### src/rtl/sprite_line_fetcher.sv
// Sprite line fetcher: during horizontal blanking, copies the sprite row needed
// for the next scanline from a synchronous ROM into a line buffer. During active
// video it streams that row to the colour stage, aligned to hcount with one
// cycle of latency. The timing generator must delay bright/hcount by one cycle
// on the colour-stage side to match that latency.
module sprite_line_fetcher #(
    parameter int DATA_WIDTH = 24,
    parameter int SPRITE_W   = 32,
    parameter int SPRITE_H   = 32,
    parameter int ADDR_WIDTH = 10,
    parameter int H_ACTIVE   = 640,
    parameter int V_ACTIVE   = 480,
    parameter int V_TOTAL    = 525
) (
    input  logic                  i_clk,
    input  logic                  i_rst_n,
    input  logic [9:0]            i_hcount,
    input  logic [9:0]            i_vcount,
    input  logic                  i_bright,
    input  logic [9:0]            i_sprite_x,
    input  logic [9:0]            i_sprite_y,
    input  logic                  i_sprite_visible,
    output logic [ADDR_WIDTH-1:0] o_rom_addr,
    output logic                  o_rom_rd,
    input  logic [DATA_WIDTH-1:0] i_rom_data,
    output logic [DATA_WIDTH-1:0] o_pixel,
    output logic                  o_pix_en,
    output logic                  o_busy
);

    localparam int COL_W = (SPRITE_W > 1) ? $clog2(SPRITE_W) : 1;
    localparam int ROW_W = (SPRITE_H > 1) ? $clog2(SPRITE_H) : 1;

    // All screen-coordinate arithmetic is done in 11 bits so sums never wrap.
    localparam logic [10:0]      C_H_ACTIVE = 11'(H_ACTIVE);
    localparam logic [10:0]      C_V_ACTIVE = 11'(V_ACTIVE);
    localparam logic [10:0]      C_V_LAST   = 11'(V_TOTAL - 1);
    localparam logic [10:0]      C_SPR_W    = 11'(SPRITE_W);
    localparam logic [10:0]      C_SPR_H    = 11'(SPRITE_H);
    localparam logic [COL_W-1:0] C_COL_LAST = COL_W'(SPRITE_W - 1);

    typedef enum logic [1:0] {
        IDLE,
        FETCH,
        DRAIN,
        READY
    } state_t;

    state_t                r_state;
    state_t                w_nextState;
    logic [COL_W-1:0]      r_col;
    logic [COL_W-1:0]      r_colD;
    logic                  r_rdD;
    logic [ROW_W-1:0]      r_row;
    logic [9:0]            r_latchedX;
    logic                  r_rowValid;
    logic [DATA_WIDTH-1:0] r_lineBuf [SPRITE_W];

    logic                  w_lineStart;
    logic [10:0]           w_nextLine;
    logic [10:0]           w_spriteY;
    logic                  w_hit;
    logic [ROW_W-1:0]      w_row;
    logic [10:0]           w_h;
    logic [10:0]           w_x;
    logic                  w_inSpan;
    logic [COL_W-1:0]      w_bufIdx;

    // Line-start detection and hit evaluation for the upcoming scanline.
    always_comb begin
        w_lineStart = ({1'b0, i_hcount} == C_H_ACTIVE);
        w_nextLine  = ({1'b0, i_vcount} == C_V_LAST) ? 11'd0 : ({1'b0, i_vcount} + 11'd1);
        w_spriteY   = {1'b0, i_sprite_y};
        w_hit       = i_sprite_visible
                      && (w_nextLine <  C_V_ACTIVE)
                      && (w_nextLine >= w_spriteY)
                      && (w_nextLine <  (w_spriteY + C_SPR_H));
        w_row       = ROW_W'(w_nextLine - w_spriteY);
    end

    // Next-state and fetch-side outputs; a line start overrides any state, which
    // also aborts a fetch that is still running.
    always_comb begin
        w_nextState = r_state;
        o_rom_rd    = 1'b0;
        o_busy      = 1'b0;
        o_rom_addr  = '0;
        case (r_state)
            FETCH: begin
                o_rom_rd   = 1'b1;
                o_busy     = 1'b1;
                o_rom_addr = (ADDR_WIDTH'(r_row) << COL_W) | ADDR_WIDTH'(r_col);
                if (r_col == C_COL_LAST) begin
                    w_nextState = DRAIN;
                end
            end
            DRAIN: begin
                o_busy      = 1'b1;
                w_nextState = READY;
            end
            default: begin
                w_nextState = r_state;
            end
        endcase
        if (w_lineStart) begin
            w_nextState = w_hit ? FETCH : IDLE;
        end
    end

    // State register plus fetch bookkeeping: column counter, row, latched x and
    // row-valid flag (only set once the drain cycle has captured the last word).
    always_ff @(posedge i_clk or negedge i_rst_n) begin
        if (!i_rst_n) begin
            r_state    <= IDLE;
            r_col      <= '0;
            r_row      <= '0;
            r_latchedX <= '0;
            r_rowValid <= 1'b0;
        end else begin
            r_state <= w_nextState;
            if (w_lineStart) begin
                r_latchedX <= i_sprite_x;
                r_rowValid <= 1'b0;
                r_col      <= '0;
                if (w_hit) begin
                    r_row <= w_row;
                end
            end else begin
                if (r_state == FETCH) begin
                    r_col <= r_col + 1'b1;
                end
                if (r_state == DRAIN) begin
                    r_rowValid <= 1'b1;
                end
            end
        end
    end

    // Delay the read strobe and column by one cycle to match ROM latency.
    always_ff @(posedge i_clk or negedge i_rst_n) begin
        if (!i_rst_n) begin
            r_rdD  <= 1'b0;
            r_colD <= '0;
        end else begin
            r_rdD  <= o_rom_rd;
            r_colD <= r_col;
        end
    end

    // Line buffer write-back of the returned ROM word; contents need no reset.
    always_ff @(posedge i_clk) begin
        if (r_rdD) begin
            r_lineBuf[r_colD] <= i_rom_data;
        end
    end

    // Horizontal span test against the x position latched at line start.
    always_comb begin
        w_h      = {1'b0, i_hcount};
        w_x      = {1'b0, r_latchedX};
        w_inSpan = r_rowValid && i_bright && (w_h >= w_x) && (w_h < (w_x + C_SPR_W));
        w_bufIdx = COL_W'(w_h - w_x);
    end

    // Registered pixel output, one cycle behind hcount/bright.
    always_ff @(posedge i_clk or negedge i_rst_n) begin
        if (!i_rst_n) begin
            o_pix_en <= 1'b0;
            o_pixel  <= '0;
        end else begin
            o_pix_en <= w_inSpan;
            o_pixel  <= w_inSpan ? r_lineBuf[w_bufIdx] : '0;
        end
    end

endmodule
### config.mk
export PLATFORM = asap7
export DESIGN_NAME = sprite_line_fetcher
export DESIGN_NICKNAME = d
export VERILOG_FILES = /design/src/rtl/sprite_line_fetcher.sv
export SDC_FILE = /design/constraint.sdc
export NUM_CORES = 1
export LEC_CHECK = 0
export BUFFER_PORTS_ARGS = -buffer_cell BUFx2_ASAP7_75t_R
export CAP_MARGIN = 0
export CORE_AREA = 1 1 32.7 32.9
export CORNER = TC
export DETAILED_ROUTE_END_ITERATION = 12
export DIE_AREA = 0 0 33.7 33.9
export GPL_ROUTABILITY_DRIVEN = 0
export PLACE_DENSITY = 0.75
export REMOVE_ABC_BUFFERS = 1
export SLEW_MARGIN = 20
export SYNTH_ARGS = -nofsm -noshare
export SYNTH_HDL_FRONTEND = slang
export SYNTH_SLANG_ARGS = --single-unit
### constraint.sdc
# times in ps, capacitances in fF
create_clock -name i_clk -period 450 [get_ports i_clk]
set_input_delay 90 -clock i_clk [delete_from_list [all_inputs] [get_ports i_clk]]
set_output_delay 90 -clock i_clk [all_outputs]
set_load 1 [all_outputs]
==> results_dict.tcl <==
set metrics [dict create \
    run_status "finished with violations" \
    violations "negative setup slack" \
    yosysTopAreaCellShare 0.394 \
    worst_hold_class "input port to flip-flop" \
    mostFrequentLayoutCell "AO21x1" \
    wirelength_routed_um 12400 \
    die_height_um 33.9 \
    place_ws_ps -41.4 \
    worstMarginPinSlew_ps 163 \
    slew_viol_final 0 \
    setup.worst_path.class "flip-flop to flip-flop" \
    dominantRegCellSynth "DFFHQNx1" \
    critical-path-top-cell-by-count "FAx1" \
    fillCellCount 5182 \
    yosysWarnings 1 \
    final_min_period_ps 455 \
    worstPathRequired_ps 528 \
    pin_count 105 \
    postLayoutCoreUtil 0.596 \
    grt_start_max_net_pins 56 \
    timing_hold_violations_final 0 \
    dpl.hpwl_um 7490 \
    achievable-frequency_ghz 2.20 \
    startpoint_type "flip-flop" \
    detail_route.iter0.violations 935 \
    grtUsageTotal 0.128 \
    drc 0 \
    rsz0062_at_grt "true" \
    core-area_sq_um 1000 \
    router_iterations_before_antenna_repair 4 \
    ctsHtreeMaxLevel 2 \
    vias 38000 \
    die_width_um 33.7 \
    critical_path.top_delay_family "adder cells" \
    grt_pass1_vias 33600 \
    cts.root.buffer_cell "BUFx8" \
    seq_area_frac_synth 0.430 \
    synth.distinct_cells 40 \
    synth_top_area_cell "DFFHQNx1" \
    tritoncts "built" \
    final-setup-viol-count 7 \
    powerDensity_nw_per_um2 7830 \
    synth.ff_latch_count 822 \
    post-route-worst-setup-slack_ps -4.80 \
    via_per_inst 8.03 \
    numPortBuffers 104 \
    antenna_cells 0 \
    post-layout-total-power_w 0.00467 \
    synth.avg_cell_area_sq_um 0.127 \
    min_period_over_period 1.01 \
    clock_path_buffers 3 \
    share_of_post_route_cells_with_drive_strength_above_1 0.264 \
    synth_top_cells_by_area "DFFHQNx1, AO21x1, NOR2x1, AND2x2, BUFx2" \
    floorplan.initialDensity 0.568 \
    post_synth_instance_area_sq_um 568 \
    number_of_buffers_and_inverters_on_the_critical_path 4 \
    cp_max_stage_delay_ps 62 \
    layout_common_cells "AO21x1, NOR2x1, DFFHQNx1" \
    syn-instance-count 4455 \
    crit_path_cell_trace "OR2x2 > FAx1 > INVx1 > FAx1 > FAx1 > BUFx3 > INVx5 > BUFx12f > OA211x2 > OR3x1 > AOI21x1 > OA21x2" \
    crit_fanout 26 \
    vdd_ir_drop_max_mv 5.70 \
    syn_to_final_growth_pct 4.97 \
    worstPathArrival_ps 533 \
    grt-ovfl-total 0 \
    final_net_count 4480 \
    relSlewSlack 0.490 \
    placement_rows 117 \
    skew_ps 11.5 \
    cts.clk_slew.worst_paths_ps 17 \
    detail-route-antenna-nets 0 \
    cts_buffers 44 \
    slowest_stage "DFFASRHQNx1" \
    synth-async-reset-ratio 0.0657 \
    drt-wirelength-per-cell_um 2.63 \
    max-cap-violations 0 \
    clock_sinks 822 \
    clk-insertion-delay-late_ps 102 \
    design.die.area_sq_um 1140 \
    grt_pass1_wl_um 18800 \
    total_leakage_power_nw 564 \
    worstSetupEndpointType "flip-flop" \
]
-- cells in the mapped netlist, drive strengths merged (4+ instances only) --
| cell type | count |
|---|---|
| OR5 | 6 |
| XOR2 | 8 |
| NAND3 | 8 |
| XNOR2 | 15 |
| OA21 | 110 |
| AND3 | 33 |
| NAND2 | 69 |
| OA22 | 4 |
| DFFASRHQN | 54 |
| AND2 | 455 |
| AND4 | 14 |
| AO211 | 4 |
| INV | 133 |
| AOI21 | 77 |
| OAI21 | 51 |
| FA | 5 |
| NOR2 | 794 |
| OR3 | 157 |
| AO221 | 7 |
| AO21 | 1027 |
| OA211 | 200 |
| MAJ | 11 |
| OR4 | 5 |
| DFFHQN | 768 |
| AO32 | 4 |
| BUF | 414 |
| OR2 | 10 |
-- flip-flops by register name, indices dropped and copies added, names as in the netlist --
name and count:
r_colD 5, r_row 5, o_pixel 24, r_state 2, r_rdD 1, r_rowValid 1, r_col 5, o_pix_en 1
r_lineBuf 768, r_latchedX 10
-- where the power goes --
group,total [W],internal (W),switching (W)
logic,0.000711,0.000372,0.000338
registers,0.00231,0.00225,0.0000574
clock network,0.00165,0.000876,0.000771
total,0.00467,0.00350,0.00117
-- final timing paths --
check	to	slack, ps	start	cells past startpoint
hold / removal	r_latchedX[4]$_DFFE_PN0P_	8	i_sprite_x[4]	2
min in group asynchronous	r_latchedX[3]$_DFFE_PN0P_	11	i_rst_n	1
setup / recovery	o_pixel[22]$_DFF_PN0_	-5	r_latchedX[0]$_DFFE_PN0P_	12
max in group asynchronous	r_rdD$_DFF_PN0_	334	i_rst_n	2
hold reg to reg	r_colD[0]$_DFF_PN0_	53	r_col[0]$_DFFE_PN0P_	1
setup reg to reg	o_pixel[22]$_DFF_PN0_	-5	r_latchedX[0]$_DFFE_PN0P_	12
-- worst reg2reg max path, delay by kind of cell (launching register included) --
kind                       cells  stage delay (ps)
adders and majority gates      3              117
buffers and inverters          4               99
AOI/OAI and AO/OA              3               91
and+or+nand+nor                2               62
DFF                            1               62
-- timing repair --
action                     4_1_cts  5_1_grt
hold endpoints to repair         0        1
gates resized for setup          1        8
pin swaps                        1       11
setup endpoints to repair       11       23
setup buffers                    1        1
hold buffers                     0        1
-- per-stage QoR --
stage	TNS (ps)	hold WS, ps	instance area [sq um]	instances
6_report	-20.7	7.96	596	4736
5_1_grt	-299	0.0122	596	4736
4_1_cts	-2.98	0.747	596	4734
3_5_place_dp	-893	54.0	576	4651
3_3_place_gp	-837	54.3	576	4651
2_1_floorplan	-88928	52.7	540	4094
-- layout make-up --
cell class,instances,area (sq um),area share
flip-flops and latches,822,244,0.410
inverters,133,5.95,0.00998
tie cells,54,2.36,0.00396
multi-input cells,3085,287,0.482
clock buffers,71,18.6,0.0311
repair buffers,267,27.8,0.0466
well taps,293,8.54,0.0143
clock inverters,11,1.28,0.00215
-- metal layers --
layer,routed length [um],global-route usage,up-vias
M1,-,-,14700
M2,4850,0.316,21100
M3,6140,0.267,2102
M4,1260,0.0201,168
M5,193,0.0156,0
M6,0,0,0
M7,0,0,-
-- logic make-up after synthesis --
| kind of cell | after synthesis | synth area share |
|---|---|---|
| simple gates | 1554 | 0.242 |
| compound gates | 1492 | 0.253 |
| flops | 822 | 0.430 |
| buf+inv | 547 | 0.0638 |
| xor+xnor | 23 | 0.00649 |
| fa+ha+maj | 16 | 0.00434 |
| other cells | 1 | 0.0000770 |
No activity file was read; power rests on OpenSTA's default activity.
